File: config.mk
export PLATFORM = asap7
export DESIGN_NAME = sync_fifo_param
export DESIGN_NICKNAME = d
export VERILOG_FILES = /design/src/rtl/sync_fifo_pkg.sv /design/src/rtl/fifo_mem.sv /design/src/rtl/sync_fifo_param.sv
export SDC_FILE = /design/constraint.sdc
export NUM_CORES = 1
export LEC_CHECK = 0
export ABC_AREA = 0
export BUFFER_PORTS_ARGS = -buffer_cell BUFx3_ASAP7_75t_R
export CAP_MARGIN = 40
export CORE_ASPECT_RATIO = 1.4
export CORE_MARGIN = 2.5
export CORE_UTILIZATION = 38
export CORNER = BC
export DETAILED_ROUTE_END_ITERATION = 16
export PLACE_DENSITY = 0.62
export SETUP_SLACK_MARGIN = 50.0
export SLEW_MARGIN = 25
export SYNTH_ARGS = -nofsm -noshare
export SYNTH_HDL_FRONTEND = slang
export SYNTH_SLANG_ARGS = --single-unit
File: constraint.sdc
# times in ps, capacitances in fF
create_clock -name clk -period 720 [get_ports clk]
set_input_delay 144 -clock clk [delete_from_list [all_inputs] [get_ports clk]]
set_output_delay 144 -clock clk [all_outputs]
set_load 5 [all_outputs]
File: src/rtl/sync_fifo_pkg.sv
// ---------------------------------------------------------------------------
// sync_fifo_pkg
//   Shared constants and types for the parameterised synchronous FIFO.
//   - DEFAULT_* : default parameter values used by sync_fifo_param
//   - clog2     : ceiling log2, used to size pointer and address fields
//   - fifo_status_t / STATUS_RESET : the registered status flags and their
//     value while in reset (empty FIFO)
// ---------------------------------------------------------------------------
package sync_fifo_pkg;

    localparam int DEFAULT_DATA_WIDTH = 8;
    localparam int DEFAULT_DEPTH      = 16;
    localparam int DEFAULT_AE_LEVEL   = 2;

    // Ceiling log2: clog2(16) = 4, clog2(17) = 5, clog2(1) = 0.
    function automatic int clog2(input int value);
        int result;
        int remaining;
        result    = 0;
        remaining = value - 1;
        while (remaining > 0) begin
            result    = result + 1;
            remaining = remaining >> 1;
        end
        return result;
    endfunction

    // Status flags are kept together so they are computed and registered
    // as one unit and can never disagree with each other.
    typedef struct packed {
        logic full;
        logic empty;
        logic almost_full;
        logic almost_empty;
    } fifo_status_t;

    // An empty FIFO: count is zero, so it is empty and almost empty.
    localparam fifo_status_t STATUS_RESET = '{
        full:         1'b0,
        empty:        1'b1,
        almost_full:  1'b0,
        almost_empty: 1'b1
    };

endpackage : sync_fifo_pkg

File: src/rtl/fifo_mem.sv
// ---------------------------------------------------------------------------
// fifo_mem
//   DEPTH x DATA_WIDTH register array with one synchronous write port and
//   one synchronous read port. The read port output register holds its value
//   when rd_en is low, and is the only resettable state here.
//   Ports:
//     clk      - clock, rising edge
//     reset    - asynchronous active-low reset of the read data register
//     wr_en    - write strobe; wr_data is stored at wr_addr
//     wr_addr  - write index
//     wr_data  - write word
//     rd_en    - read strobe; rd_data loads the entry at rd_addr
//     rd_addr  - read index
//     rd_data  - registered read word
// ---------------------------------------------------------------------------
module fifo_mem
    import sync_fifo_pkg::*;
#(
    parameter int DATA_WIDTH = DEFAULT_DATA_WIDTH,
    parameter int DEPTH      = DEFAULT_DEPTH,
    parameter int ADDR_W     = clog2(DEPTH)
) (
    input  logic                  clk,
    input  logic                  reset,
    input  logic                  wr_en,
    input  logic [ADDR_W-1:0]     wr_addr,
    input  logic [DATA_WIDTH-1:0] wr_data,
    input  logic                  rd_en,
    input  logic [ADDR_W-1:0]     rd_addr,
    output logic [DATA_WIDTH-1:0] rd_data
);

    logic [DATA_WIDTH-1:0] mem [DEPTH];

    // NOTE: the storage array has no reset; emptiness is tracked by the
    // pointers, so stale contents are never observable and the array can map
    // onto plain flops or RAM without reset routing.
    always_ff @(posedge clk) begin
        if (wr_en) begin
            mem[wr_addr] <= wr_data;
        end
    end

    // A read of the entry being overwritten on the same edge returns the old
    // word, which is what a full FIFO doing read+write needs.
    always_ff @(posedge clk or negedge reset) begin
        if (!reset) begin
            rd_data <= '0;
        end else if (rd_en) begin
            rd_data <= mem[rd_addr];
        end
    end

endmodule : fifo_mem

File: src/rtl/sync_fifo_param.sv
// ---------------------------------------------------------------------------
// sync_fifo_param
//   Single-clock FIFO with registered read data (1-cycle latency), registered
//   status flags, occupancy count and single-cycle overflow/underflow pulses.
//   Pointers carry one extra wrap bit so full and empty are distinguished
//   without a separate counter.
//   Ports:
//     clk          - clock, all state updates on the rising edge
//     reset        - asynchronous active-low reset
//     clear        - synchronous flush; overrides write_en/read_en
//     write_en     - write request (accepted if not full, or full with read)
//     read_en      - read request (accepted if not empty)
//     data_in      - write data
//     out          - registered read data, holds when no read is accepted
//     full, empty, almost_full, almost_empty - registered status
//     count        - occupancy, 0..DEPTH
//     overflow     - pulse: write refused because full and no read
//     underflow    - pulse: read requested while empty
// ---------------------------------------------------------------------------
module sync_fifo_param
    import sync_fifo_pkg::*;
#(
    parameter int DATA_WIDTH = DEFAULT_DATA_WIDTH,
    parameter int DEPTH      = DEFAULT_DEPTH,
    parameter int AF_LEVEL   = DEPTH - 2,
    parameter int AE_LEVEL   = DEFAULT_AE_LEVEL
) (
    input  logic                    clk,
    input  logic                    reset,
    input  logic                    clear,
    input  logic                    write_en,
    input  logic                    read_en,
    input  logic [DATA_WIDTH-1:0]   data_in,
    output logic [DATA_WIDTH-1:0]   out,
    output logic                    full,
    output logic                    empty,
    output logic                    almost_full,
    output logic                    almost_empty,
    output logic [clog2(DEPTH):0]   count,
    output logic                    overflow,
    output logic                    underflow
);

    localparam int IDX_W = clog2(DEPTH);
    localparam int PTR_W = IDX_W + 1;

    typedef logic [PTR_W-1:0] ptr_t;

    localparam ptr_t PTR_ONE   = ptr_t'(1);
    localparam ptr_t AF_THRESH = ptr_t'(AF_LEVEL);
    localparam ptr_t AE_THRESH = ptr_t'(AE_LEVEL);

    ptr_t         wr_ptr;
    ptr_t         rd_ptr;
    ptr_t         wr_ptr_nxt;
    ptr_t         rd_ptr_nxt;
    ptr_t         count_nxt;
    fifo_status_t status;
    fifo_status_t status_nxt;
    logic         wr_accept;
    logic         rd_accept;
    logic         overflow_nxt;
    logic         underflow_nxt;

    // -----------------------------------------------------------------------
    // Next-state logic. Status is derived from the next pointers so the
    // registered flags always agree with the registered count.
    // -----------------------------------------------------------------------
    always_comb begin
        // NOTE: every signal assigned in this block gets a default first, so
        // no path leaves one unassigned and no latch is inferred.
        wr_accept     = 1'b0;
        rd_accept     = 1'b0;
        overflow_nxt  = 1'b0;
        underflow_nxt = 1'b0;
        wr_ptr_nxt    = wr_ptr;
        rd_ptr_nxt    = rd_ptr;

        if (clear) begin
            // Flush: requests in this cycle are ignored, no error pulses.
            wr_ptr_nxt = '0;
            rd_ptr_nxt = '0;
        end else begin
            // When full, a read on the same edge frees the slot being written.
            rd_accept     = read_en && !status.empty;
            wr_accept     = write_en && (!status.full || read_en);
            overflow_nxt  = write_en && status.full && !read_en;
            underflow_nxt = read_en && status.empty;

            if (wr_accept) begin
                wr_ptr_nxt = wr_ptr + PTR_ONE;
            end
            if (rd_accept) begin
                rd_ptr_nxt = rd_ptr + PTR_ONE;
            end
        end

        // Modulo-2^PTR_W difference is exact because occupancy never
        // exceeds DEPTH.
        count_nxt = wr_ptr_nxt - rd_ptr_nxt;

        status_nxt.full         = (wr_ptr_nxt[IDX_W-1:0] == rd_ptr_nxt[IDX_W-1:0]) &&
                                  (wr_ptr_nxt[IDX_W] != rd_ptr_nxt[IDX_W]);
        status_nxt.empty        = (wr_ptr_nxt == rd_ptr_nxt);
        status_nxt.almost_full  = (count_nxt >= AF_THRESH);
        status_nxt.almost_empty = (count_nxt <= AE_THRESH);
    end

    // -----------------------------------------------------------------------
    // Control state.
    // -----------------------------------------------------------------------
    // NOTE: sequential state uses non-blocking assignments so every register
    // samples the pre-edge values, independent of statement order.
    always_ff @(posedge clk or negedge reset) begin
        if (!reset) begin
            wr_ptr    <= '0;
            rd_ptr    <= '0;
            count     <= '0;
            status    <= STATUS_RESET;
            overflow  <= 1'b0;
            underflow <= 1'b0;
        end else begin
            wr_ptr    <= wr_ptr_nxt;
            rd_ptr    <= rd_ptr_nxt;
            count     <= count_nxt;
            status    <= status_nxt;
            overflow  <= overflow_nxt;
            underflow <= underflow_nxt;
        end
    end

    assign full         = status.full;
    assign empty        = status.empty;
    assign almost_full  = status.almost_full;
    assign almost_empty = status.almost_empty;

    // -----------------------------------------------------------------------
    // Storage. The read port register is the 'out' register: it loads only on
    // an accepted read, so it holds across idle, underflow and clear cycles.
    // -----------------------------------------------------------------------
    fifo_mem #(
        .DATA_WIDTH (DATA_WIDTH),
        .DEPTH      (DEPTH),
        .ADDR_W     (IDX_W)
    ) u_mem (
        .clk     (clk),
        .reset   (reset),
        .wr_en   (wr_accept),
        .wr_addr (wr_ptr[IDX_W-1:0]),
        .wr_data (data_in),
        .rd_en   (rd_accept),
        .rd_addr (rd_ptr[IDX_W-1:0]),
        .rd_data (out)
    );

endmodule : sync_fifo_param

### Word-level counts from Yosys, hierarchy flattened

Memories as Yosys holds them, arrays and structs flattened. A register that Yosys moved wholly into a read port is not among the register bits.
Index checks and enable logic that the tools add are counted.

| storage, ports and cells | value |
|---|---|
| memories kept | 1 |
| register bits after elaboration | 21 |
| logic and storage cells | 39 |
| input bits | 13 |
| output and inout port bits | 19 |
| memory bits (writable) | 128 |

Memory list:

| memory | words | bits a word | rd ports | clocked after Yosys merged registers in | wr ports | RTL line | text |
|---|---|---|---|---|---|---|---|
| u_mem.mem | 16 | 8 | 1 | 1 | 1 | fifo_mem.sv:33 | `logic [DATA_WIDTH-1:0] mem [DEPTH];` |

| cells by class | value |
|---|---|
| add/subtract/negate cells | 3 |
| mux-type cells | 10 |
| reduce and logical (&&, ||, !) cells | 11 |
| order comparisons | 2 |
| equal/unequal tests | 3 |

Operators by type and width:

| operator | count |
|---|---|
| 5-bit two-way mux | 4 |
| 5-bit by 1-bit adder with 5-bit output (second input constant) | 2 |
| 1-bit logical AND | 6 |
| 1-bit two-way mux | 6 |
| 5-bit == test | 1 |
| 5-bit by 4-bit >= comparator with 1-bit output (second input constant) | 1 |
| 5-bit by 2-bit <= comparator with 1-bit output (second input constant) | 1 |
| 5-bit subtractor | 1 |
| 4-bit == test | 1 |
| 1-bit zero test | 4 |
| 1-bit logical OR | 1 |
| 1-bit != test | 1 |

### Logic depth before layout (Yosys ltp)

Gate-level depths: netlist of run 1.

| logic depth | value |
|---|---|
| depth after elaboration | 7 |
| depth in mapped cells | 9 |
| depth with buffers taken out | 8 |

### Hierarchy

From an unflattened synthesis of run 1, not the netlist that was laid out.

| unflattened totals | value |
|---|---|
| cell total of the unflattened synthesis | 815 |
| area, all modules | 107.528 µm² |

By module, submodules not included:

| module | area each (µm²) | seq. area each (µm²) | cells an instance | instances |
|---|---|---|---|---|
| fifo_mem | 91.023 | 40.357 | 704 | 1 |
| sync_fifo_param | 16.505 | 7.961 | 111 | 1 |

### Worst setup path after synthesis of run 1

OpenSTA, ideal clock, no wires.

| path | value |
|---|---|
| path kind | in2reg |
| start | input write_en |
| end | register status, in the netlist almost_full |
| library setup time | 14.6 ps |
| stages | 8 |
| path slack | 391.6 ps |
| arrival time | 313.8 ps |
| path buffers | 0 |
| required time | 705.4 ps |
| cell sequence | OAI21x1 -> OR3x2 -> AND3x2 -> FAx1 -> MAJx2 -> MAJx2 -> XNOR2x1 -> AO21x2 |

RTL lines:

| what | RTL line | text |
|---|---|---|
| start: declaration | sync_fifo_param.sv:31 | `input logic write_en,` |
| end signal: assignment | sync_fifo_param.sv:126 | `status <= status_nxt;` |
| end: declaration | sync_fifo_param.sv:58 | `fifo_status_t status;` |

==> metrics.md, run 1 <==
| Metric | Value |
|---|---|
| Status | `finished, final reports clean` |
| Post-placement worst setup slack | `364 ps` |
| DRT Pass-1 Iters | `3` |
| Hold WS | `45.2 ps` |
| Pleak | `73.9 nW` |
| Die X | `19.3 µm` |
| Critical Path RT | `768 ps` |
| Root Driver | `BUFx4` |
| Share of cells above drive strength 1 | `28.7%` |
| CTS tree | `built` |
| HP Class | `flip-flop to flip-flop` |
| GRT Util Overall | `5.55%` |
| Largest cells by area after synthesis | `DFFHQNx1 34%, NAND2x1 11%, DFFASRHQNx1 10%` |
| RSZ-0062 raised after global routing | `false` |
| # resized after CTS | `0` |
| Non-filler instance count after layout | `1026` |
| Data arrival, critical path | `398 ps` |
| DRC viols | `0` |
| IO buf count | `31` |
| Multi-input gate area | `51.4 µm²` |
| Asr flop ratio synth | `18.5%` |
| Critical path launch point type | `flip-flop` |
| Synth Warn # | `1` |
| First-pass GRT wire length | `3340 µm` |
| Vias per cell | `6.76` |
| Clock slew seen by the registers of the worst setup and hold paths | `13 ps` |
| Iteration-0 DRC Markers | `164` |
| WL final | `2180 µm` |
| Slew @ Worst Pin | `170 ps` |
| Seq cells post-synth | `157` |
| Most used DFF post-synth | `DFFHQNx1` |
| Combinational Power Share | `27.1%` |
| Cell Area, Synth | `109 µm²` |
| Setup TNS | `0 ps` |
| GP Congestion | `0.548` |
| Sequential Area | `48.3 µm²` |
| Worst Path Max Fanout | `38` |
| Minimum clock period | `350 ps` |
| Die area | `483 µm²` |
| Sequential Power Share | `40.0%` |
| Clock latency on the worst-skew pair | `66 ps` |
| Period utilization | `48.6%` |
| Vias | `6940` |
| CP endpoint kind | `flip-flop` |
| Total CTS buffers | `17` |
| Starting Density | `38.8%` |
| Clock sink count | `157` |
| Mapped Cells | `851` |
| Setup Skew | `6.06 ps` |
| CTS Buffer Depth | `2` |
| Grt ovf | `0` |
| FP Rows | `73` |
| Peak supply drop | `2.54 mV` |
| Pin count of the biggest net entering global routing | `43` |
| Dpl cells | `994` |
| Cell Int Power | `0.766 mW` |
| Area Overhead vs Synth | `8.96%` |
| Register area share after synthesis | `44.3%` |
| # setup viols final | `0` |
| Final Worst Setup Slack | `370 ps` |
| NetSw | `0.297 mW` |
| Clk pwr share | `32.9%` |
| H-tree depth | `4` |
| Nets | `881` |
| Yosys cell types | `31` |
| Type of the worst setup path | `flip-flop to flip-flop` |
| Worst rel slew slack | `46.9%` |
| Max Slew Vio Count | `0` |
| CORE AREA | `281 µm²` |
| WL per Instance | `2.12 µm` |
| HPWL Detailed | `1420 µm` |
| Antenna diodes | `0` |
| FILL cells | `1383` |
| Fmax | `2860 MHz` |
| # Max-Cap Violations | `0` |
| Dominant cell type by area after synthesis | `DFFHQNx1` |
| Io pins | `32` |
| Postcts setup bufs | `0` |
| Final-report hold violation count | `0` |
| Hold buffers post-CTS | `0` |
| Final Util | `42.3%` |
| Die H | `25.0 µm` |
| Power Density | `8950 nW/µm²` |
| Synth top area share | `34.3%` |
| Antenna Nets Post-Route | `0` |
| Vias in the first global route | `6133` |
| Syn Area/Cell | `0.128 µm²` |
| Switching share of total power | `27.9%` |
## routing by layer
metal	GRT usage (%)	wire length, µm
M7	0	0
M6	0	0
M5	1.57	55
M4	1.55	123
M3	11.6	1120
M2	12.1	877
## final cells by class
cell class,count,share of cell area (%)
tie,29,1.07
clock buffer,25,4.56
clock inverter,7,0.430
timing repair buffer,36,2.85
tap,146,3.59
sequential,157,40.7
inverter,95,3.52
multi-input combinational,531,43.3
## worst max-delay path, cell delays in order, from the launching register on
cell and delay (ps):
DFFASRHQNx1 96, BUFx3 58, OR2x2 33, OR4x1 28, XNOR2x2 24, XOR2x2 22, NAND2x1 14, XNOR2x1 23
AO21x2 16
## cell usage after synthesis (3+ instances only)
master / n
XNOR2x1: 4
OAI21x1: 9
AND3x1: 19
AND2x2: 8
BUFx2: 62
NOR2x1: 66
INVx1: 93
OR4x1: 3
OA21x2: 84
OR2x2: 8
OA211x2: 60
XNOR2x2: 8
OR3x1: 47
DFFASRHQNx1: 29
DFFHQNx1: 128
AO21x1: 61
NAND2x1: 136
MAJx2: 4
OR3x2: 3
BUFx3: 4
## metrics by stage
step,total power [mW],area [µm²]
floorplan,0.674,110
CTS,1.07,119
finish,1.06,119
detailed placement,0.724,113
global placement,0.722,112
global route,1.09,119
## path summary, 6_finish.rpt
check	slack, ps	end	depth (start not counted)	from
setup / recovery	370	almost_full$_DFF_PN0_	8	rd_ptr[1]$_DFF_PN0_
hold / removal	45	u_mem.mem[15][4]$_DFFE_PP_	2	u_mem.mem[15][4]$_DFFE_PP_
setup reg to reg	370	almost_full$_DFF_PN0_	8	rd_ptr[1]$_DFF_PN0_
hold reg to reg	45	u_mem.mem[15][4]$_DFFE_PP_	2	u_mem.mem[15][4]$_DFFE_PP_
max in group asynchronous	590	almost_empty$_DFF_PN1_	1	reset
min in group asynchronous	82	underflow$_DFF_PN0_	1	reset
## power by group through the flow
stage                     Clock [mW]  Combinational, mW  Sequential (mW)
final                          0.350              0.288            0.424
after detailed placement           0              0.290            0.434
after floorplan                    0              0.243            0.431
after global placement             0              0.287            0.434
after CTS                      0.352              0.291            0.425
after global routing           0.363              0.302            0.427
## placed cells by master (no fill, tap or decap), drive strengths merged, types with 9 or more instances in the layout
cell	Yosys	final
DFFASRHQN	29	29
BUF	67	61
OR3	50	50
OAI21	9	9
XNOR2	12	12
NOR2	66	66
DFFHQN	128	128
NAND2	137	137
AO21	63	63
TIEHI	1	29
AND3	20	20
INV	95	102
OA21	84	84
OA211	60	60
## state kept, by name, indices dropped and copies added, names as in the netlist, 5 cells and up
signal,cells
u_mem.mem,128
u_mem.rd_data,8
count,5
rd_ptr,5
wr_ptr,5
## logic make-up (layout without fill, tap and decap cells)
family	after synthesis	count (layout)	synth area share (%)
AO/OA/AOI/OAI	217	217	20.4
AND/OR/NAND/NOR	295	295	23.9
buffers and inverters	162	163	8.44
adder cells (fa/ha/maj)	5	5	0.669
flip-flops	157	157	44.3
XOR/XNOR	14	14	2.11
other	1	29	0.0401
Power figures use the tool's default switching activity.
==> run 2, diff against run 1 <==
--- a/config.mk
+++ b/config.mk
@@ -5,7 +5,7 @@
 export SDC_FILE = /design/constraint.sdc
 export NUM_CORES = 1
 export LEC_CHECK = 0
-export ABC_AREA = 0
+export ABC_AREA = 1
 export BUFFER_PORTS_ARGS = -buffer_cell BUFx3_ASAP7_75t_R
 export CAP_MARGIN = 40
 export CORE_ASPECT_RATIO = 1.4
==> constraint.sdc (replaced) <==
# times in ps, capacitances in fF
create_clock -name clk -period 360 [get_ports clk]
set_input_delay 72 -clock clk [delete_from_list [all_inputs] [get_ports clk]]
set_output_delay 72 -clock clk [all_outputs]
set_load 5 [all_outputs]
==> metrics.md, run 2 <==
| Metric | Value |
|---|---|
| DRT Pass-1 Iters | `3 (unchanged)` |
| Worst rel slew slack | `62.7% (+16 points)` |
| WL final | `2280 µm (+4.5%)` |
| Max Slew Vio Count | `0 (unchanged)` |
| Clock sink count | `157 (unchanged)` |
| Slowest stage cell, crit path | `FAx1` |
| Mapped Cells | `910 (+6.9%)` |
| Period utilization | `80.6% (+32 points)` |
| Synth top area share | `33.0% (-1.3 points)` |
| Type of the worst setup path | `flip-flop to flip-flop` |
| Worst path max stage delay | `67 ps (-29 ps)` |
| CP endpoint kind | `flip-flop` |
| Non-filler instance count after layout | `1107 (+7.9%)` |
| H-tree depth | `4 (unchanged)` |
| Power Density | `15600 nW/µm² (+74%)` |
| Reg-to-Reg Start | `empty$_DFF_PN1_` |
| Commonest cells after routing, fill and taps aside | `172 x AO21x1, 128 x DFFHQNx1, 119 x NAND2x1, 108 x OA21x2, 105 x INVx1` |
| Largest cells by area after synthesis | `DFFHQNx1 33%, AO21x1 13%, OA21x2 9.7%` |
| # resized after CTS | `0 (unchanged)` |
| Vias per cell | `6.61 (-2.3%)` |
| Clock slew seen by the registers of the worst setup and hold paths | `13 ps (about the same)` |
| HPWL Detailed | `1540 µm (+8.3%)` |
| CTS tree | `built` |
| CORE AREA | `290 µm² (+3.3%)` |
| Grt ovf | `0 (unchanged)` |
| Pin count of the biggest net entering global routing | `63 (+47%)` |
| Top Registers | `u_mem.mem x128, u_mem.rd_data x8` |
| Clock latency on the worst-skew pair | `71 ps (+4 ps)` |
| Vias | `7319 (+5.5%)` |
| Setup TNS | `0 ps (unchanged)` |
| Most flop-heavy register | `u_mem.mem` |
| Nets | `960 (+9.0%)` |
| Total CTS buffers | `17 (unchanged)` |
| IO buf count | `31 (unchanged)` |
| FP Rows | `74 (+1.4%)` |
| Antenna Nets Post-Route | `0 (unchanged)` |
| Fin area | `124 µm² (+4.6%)` |
| Die area | `498 µm² (+3.0%)` |
| Register area share after synthesis | `42.7% (-1.7 points)` |
| WL per Instance | `2.06 µm (-3.1%)` |
| Antenna diodes | `0 (unchanged)` |
| FILL cells | `1505 (+8.8%)` |
| Pleak | `76.9 nW (+4.0%)` |
| DRC viols | `0 (unchanged)` |
| Dominant cell type by area after synthesis | `DFFHQNx1` |
| Most used DFF post-synth | `DFFHQNx1` |
| Asr flop ratio synth | `18.5% (unchanged)` |
| Critical path launch point type | `flip-flop` |
| GRT Util Overall | `5.55% (about the same)` |
| Multi-input gate area | `56.3 µm² (+9.5%)` |
| Dpl cells | `1075 (+8.1%)` |
| Area Overhead vs Synth | `9.65%` |
| Vias in the first global route | `6545 (+6.7%)` |
| Data arrival, critical path | `353 ps (-46 ps)` |
| Minimum clock period | `290 ps (-59.6 ps)` |
| Commonest non-fill, non-tap cell in the layout | `AO21x1` |
| First-pass GRT wire length | `3500 µm (+5.0%)` |
| CTS Buffer Depth | `2 (unchanged)` |
| Reg2reg path depth | `11 (+3)` |
| RSZ-0062 raised after global routing | `false` |
| Synth Warn # | `1 (unchanged)` |
| Iteration-0 DRC Markers | `120 (-27%)` |
| Starting Density | `39.0% (+0.25 points)` |
| Worst reg2reg setup slack | `70 ps (-300 ps)` |
| Peak supply drop | `3.89 mV (+53%)` |
| # Max-Cap Violations | `0 (unchanged)` |
| Max FFs per register | `128 (unchanged)` |
| # setup viols final | `0 (unchanged)` |
| Cell Area, Synth | `113 µm² (+3.9%)` |
| Die X | `19.6 µm (+1.4%)` |
| Critical Path RT | `422 ps (-346 ps)` |
| Fmax | `3440 MHz (+21%)` |
| Buf/Inv on CP | `2 (+1)` |
| Io pins | `32 (unchanged)` |
| CP delay by family, top | `simple AND/OR/NAND/NOR gates` |
| Final-report hold violation count | `0 (unchanged)` |
| Status | `finished, final reports clean` |
| Worst-path cell chain | `NAND2x1 > INVx2 > NAND2x1 > AND2x2 > OAI21x1 > FAx1 > INVx1 > AND2x2 > AOI21x1 > OAI21x1 > NOR2x1` |
| Top-count cell post-synth | `AO21x1` |
| Post-DP Area | `119 µm² (+5.2%)` |
| Syn Area/Cell | `0.124 µm² (-2.8%)` |
| Seq cells post-synth | `157 (unchanged)` |
| Setup Skew | `13.0 ps (+6.98 ps)` |
| Final Util | `42.8% (+0.54 points)` |
| Root Driver | `BUFx4` |
| Worst Path Max Fanout | `7 (-82%)` |
| Postcts setup bufs | `0 (unchanged)` |
| Crit Reg-Reg Endpoint | `almost_empty$_DFF_PN1_` |
| Yosys cell types | `25 (-19%)` |
| Slew @ Worst Pin | `120 ps (-50.4 ps)` |
| GP Congestion | `0.548 (about the same)` |
| HP Class | `input pin to asynchronous set/reset pin` |
| Sequential Area | `48.3 µm² (unchanged)` |
| Synth top cells by count | `172 x AO21x1, 128 x DFFHQNx1, 119 x NAND2x1, 108 x OA21x2, 106 x INVx1` |
| Die H | `25.4 µm (+1.6%)` |
| Share of cells above drive strength 1 | `22.1% (-6.6 points)` |
| Hold buffers post-CTS | `0 (unchanged)` |
run 2: area by class of cell:
cell class | count | area share (%)
Clock inverter | 7 | 0.458
Clock buffer | 25 | 4.03
Multi-Input combinational cell | 592 | 45.3
Tie cell | 29 | 1.02
Timing Repair Buffer | 40 | 2.91
Tap cell | 148 | 3.47
Sequential cell | 157 | 38.9
Inverter | 109 | 3.90
run 2: per-stage QoR:
| step | setup slack [ps] | power [mW] | hold slack (ps) |
|---|---|---|---|
| after floorplan | 75.0 | 1.21 | 38.3 |
| after global placement | 43.7 | 1.29 | 40.1 |
| after detailed placement | 40.4 | 1.29 | 40.5 |
| after CTS | 71.6 | 1.95 | 12.8 |
| after global routing | 56.8 | 1.99 | 2.64 |
| final | 69.7 | 1.94 | 7.75 |
run 2: how the worst max path moves through the flow:
stage | from | end | slack (ps) | cells past startpoint
after floorplan | read_en | almost_empty$_DFF_PN1_ | 75 | 11
after global placement | read_en | almost_empty$_DFF_PN1_ | 44 | 12
after detailed placement | read_en | almost_empty$_DFF_PN1_ | 40 | 12
after CTS | empty$_DFF_PN1_ | almost_empty$_DFF_PN1_ | 72 | 11
after global routing | empty$_DFF_PN1_ | almost_empty$_DFF_PN1_ | 57 | 11
final | empty$_DFF_PN1_ | almost_empty$_DFF_PN1_ | 70 | 11
run 2: per-layer routing:
layer  share of wire [%]  routed length (µm)  track usage [%]
M6                     0                   0                0
M4                   5.6                 128             1.57
M3                    50                1140             11.4
M7                     0                   0                0
M5                   1.8                  40             1.61
M2                    42                 963             12.3
run 2: cells by family after synthesis:
kind of cell	synth area share, %
AO/OA/AOI/OAI	29.0
adder cells (fa/ha/maj)	0.180
AND/OR/NAND/NOR	19.1
flip-flops	42.7
XOR/XNOR	1.42
buffers and inverters	7.62
other	0.0386
run 2: where the power goes:
group          leakage [nW]  internal, mW  total [mW]  switching [mW]
clock network          5.16         0.401       0.666           0.264
registers              21.0         0.756       0.798          0.0417
logic                  50.8         0.217       0.472           0.255
total                  76.9          1.37        1.94           0.561
==> run 3, diff against run 2 <==
--- a/config.mk
+++ b/config.mk
@@ -13,7 +13,7 @@
 export CORE_UTILIZATION = 38
 export CORNER = BC
 export DETAILED_ROUTE_END_ITERATION = 16
-export PLACE_DENSITY = 0.62
+export PLACE_DENSITY = 0.64
 export SETUP_SLACK_MARGIN = 50.0
 export SLEW_MARGIN = 25
 export SYNTH_ARGS = -nofsm -noshare
==> constraint.sdc (replaced) <==
# times in ps, capacitances in fF
create_clock -name clk -period 260 [get_ports clk]
set_input_delay 52 -clock clk [delete_from_list [all_inputs] [get_ports clk]]
set_output_delay 52 -clock clk [all_outputs]
set_load 5 [all_outputs]
==> metrics.md, run 3 (same netlist as run 2, synthesis figures left out) <==
| Metric | Value |
|---|---|
| Die H | `25.4 µm (unchanged)` |
| Nets | `1046 (+9.0%)` |
| Antenna Nets Post-Route | `0 (unchanged)` |
| Clock sink count | `157 (unchanged)` |
| Starting Density | `39.0% (unchanged)` |
| Sequential Power Share | `39.4% (-1.8 points)` |
| Cell Int Power | `1.98 mW (+44%)` |
| CTS Buffer Depth | `2 (unchanged)` |
| Setup TNS | `0 ps (unchanged)` |
| Worst Path Max Fanout | `5 (-2)` |
| First-pass GRT wire length | `4030 µm (+15%)` |
| Non-filler instance count after layout | `1193 (+7.8%)` |
| Die X | `19.6 µm (unchanged)` |
| Most flop-heavy register | `u_mem.mem` |
| Commonest cells after routing, fill and taps aside | `172 x AO21x1, 128 x DFFHQNx1, 108 x OA21x2, 99 x INVx1, 96 x NAND2x1` |
| HP Class | `input pin to asynchronous set/reset pin` |
| GRT Util Overall | `6.45% (+0.90 points)` |
| Combinational Power Share | `27.6% (+3.2 points)` |
| Critical path launch point type | `flip-flop` |
| Commonest non-fill, non-tap cell in the layout | `AO21x1` |
| Reg2reg path depth | `9 (-2)` |
| WL final | `2840 µm (+25%)` |
| Type of the worst setup path | `flip-flop to flip-flop` |
| Vias per cell | `6.93 (+4.8%)` |
| Max FFs per register | `128 (unchanged)` |
| Pleak | `95.4 nW (+24%)` |
| Io pins | `32 (unchanged)` |
| Fmax | `4190 MHz (+22%)` |
| GP Congestion | `0.546 (-0.36%)` |
| Pin count of the biggest net entering global routing | `37 (-41%)` |
| Reg-to-Reg Start | `rd_ptr[1]$_DFF_PN0_` |
| Iteration-0 DRC Markers | `115 (-4.2%)` |
| Status | `finished, final reports clean` |
| Clock latency on the worst-skew pair | `66 ps (-4 ps)` |
| Power Density | `20400 nW/µm² (+31%)` |
| CTS tree | `built` |
| Clk pwr share | `33.0% (-1.4 points)` |
| Vias | `8266 (+13%)` |
| CORE AREA | `290 µm² (unchanged)` |
| # Max-Cap Violations | `0 (unchanged)` |
| Setup Skew | `6.07 ps (-6.98 ps)` |
| # setup viols final | `0 (unchanged)` |
| H-tree depth | `4 (unchanged)` |
| Data arrival, critical path | `287 ps (-66 ps)` |
| Top Registers | `u_mem.mem x128, u_mem.rd_data x8` |
| CP endpoint kind | `flip-flop` |
| Hold WS | `4.48 ps (-3.27 ps)` |
| FP Rows | `74 (unchanged)` |
| DRT Pass-1 Iters | `4 (+1)` |
| Slew @ Worst Pin | `112 ps (-7.24 ps)` |
| Grt ovf | `0 (unchanged)` |
| Dpl cells | `1094 (+1.8%)` |
| Area Overhead vs Synth | `22.1%` |
| Critical Path RT | `308 ps (-114 ps)` |
| Period utilization | `91.8% (+11 points)` |
| Worst rel slew slack | `64.9% (+2.3 points)` |
| Final Total Pwr | `2.82 mW (+45%)` |
| WL per Instance | `2.38 µm (+16%)` |
| NetSw | `0.832 mW (+48%)` |
| Peak supply drop | `5.91 mV (+52%)` |
| Crit Reg-Reg Endpoint | `almost_empty$_DFF_PN1_` |
| DRC viols | `0 (unchanged)` |
| IO buf count | `31 (unchanged)` |
| Worst reg2reg setup slack | `21 ps (-48 ps)` |
| Die area | `498 µm² (unchanged)` |
| Minimum clock period | `239 ps (-51.7 ps)` |
| Max Slew Vio Count | `0 (unchanged)` |
| HPWL Detailed | `1590 µm (+3.3%)` |
| FILL cells | `1467 (-2.5%)` |
| Antenna diodes | `0 (unchanged)` |
| Root Driver | `BUFx4` |
| Switching share of total power | `29.5% (+0.55 points)` |
| Total CTS buffers | `17 (unchanged)` |
| Clock slew seen by the registers of the worst setup and hold paths | `14 ps (about the same)` |
| Vias in the first global route | `7153 (+9.3%)` |
| Final-report hold violation count | `0 (unchanged)` |
| Share of cells above drive strength 1 | `33.6% (+11 points)` |
| RSZ-0062 raised after global routing | `true` |
-- run 3: changes by cell type in the layout (fill, tap and decap cells not counted), sizes merged --
cell / delta
BUF: +78
NAND2: +8
-- run 3: area by class of cell --
type                    instances  area, µm²  area share [%]
well taps                     148       4.32            3.12
inverters                     109       5.03            3.64
repair buffers                118       13.2            9.55
multi-input cells             600       60.5            43.8
flip-flops and latches        157       48.3            34.9
clock inverters                 7      0.539           0.390
clock buffers                  25       5.09            3.68
tie cells                      29       1.27           0.917
-- run 3: routing by layer --
metal	GRT usage (%)	vias up	wire, µm
M1	-	3163	-
M2	14.0	4628	1050
M3	13.9	445	1500
M4	1.65	30	240
M5	1.53	0	52
M6	0	0	0
M7	0	-	0
-- run 3: worst max-delay path by stage --
stage                             start                      to  slack [ps]  depth (start not counted)
finish              rd_ptr[1]$_DFF_PN0_  almost_empty$_DFF_PN1_          21                          9
global route        rd_ptr[1]$_DFF_PN0_  almost_empty$_DFF_PN1_          12                         10
CTS                 rd_ptr[1]$_DFF_PN0_  almost_empty$_DFF_PN1_          18                         11
detailed placement              read_en  almost_empty$_DFF_PN1_           3                         10
global placement                read_en  almost_empty$_DFF_PN1_           5                         10
floorplan           rd_ptr[0]$_DFF_PN0_  almost_empty$_DFF_PN1_           4                         10
-- run 3: stage by stage --
stage                     cell area, µm²  setup slack [ps]  util, %
final                                138              21.4     47.7
after global routing                 138              12.3     47.7
after global placement               122              5.45     42.0
after CTS                            132              18.0     45.5
after floorplan                      117              4.22        -
after detailed placement             122              3.03     42.0
-- run 3: critical path: stages, from the launching register on --
cell and delay, ps:
DFFASRHQNx1 58, XNOR2x2 29, OAI21x1 9, NAND2x1 16, FAx1 50, INVx1 13, AND2x2 17, AOI21x1 10
OAI21x1 10, NOR2x1 8
-- run 3: what timing repair did --
item	in CTS	in global routing
cloned	12	12
resized for setup	23	83
endpoints found under the setup margin	136	143
hold endpoints to repair	25	1
hold buffers	2	1
pin swaps	19	33
setup buffers	18	22
-- run 3: power groups by stage --
| stage | Clock [mW] | Combinational (mW) | Sequential, mW |
|---|---|---|---|
| 3_5_place_dp | 0 | 0.686 | 1.14 |
| 4_1_cts | 0.934 | 0.728 | 1.11 |
| 3_3_place_gp | 0 | 0.683 | 1.14 |
| 6_report | 0.929 | 0.778 | 1.11 |
| 5_1_grt | 0.960 | 0.810 | 1.11 |
| 2_1_floorplan | 0 | 0.555 | 1.12 |
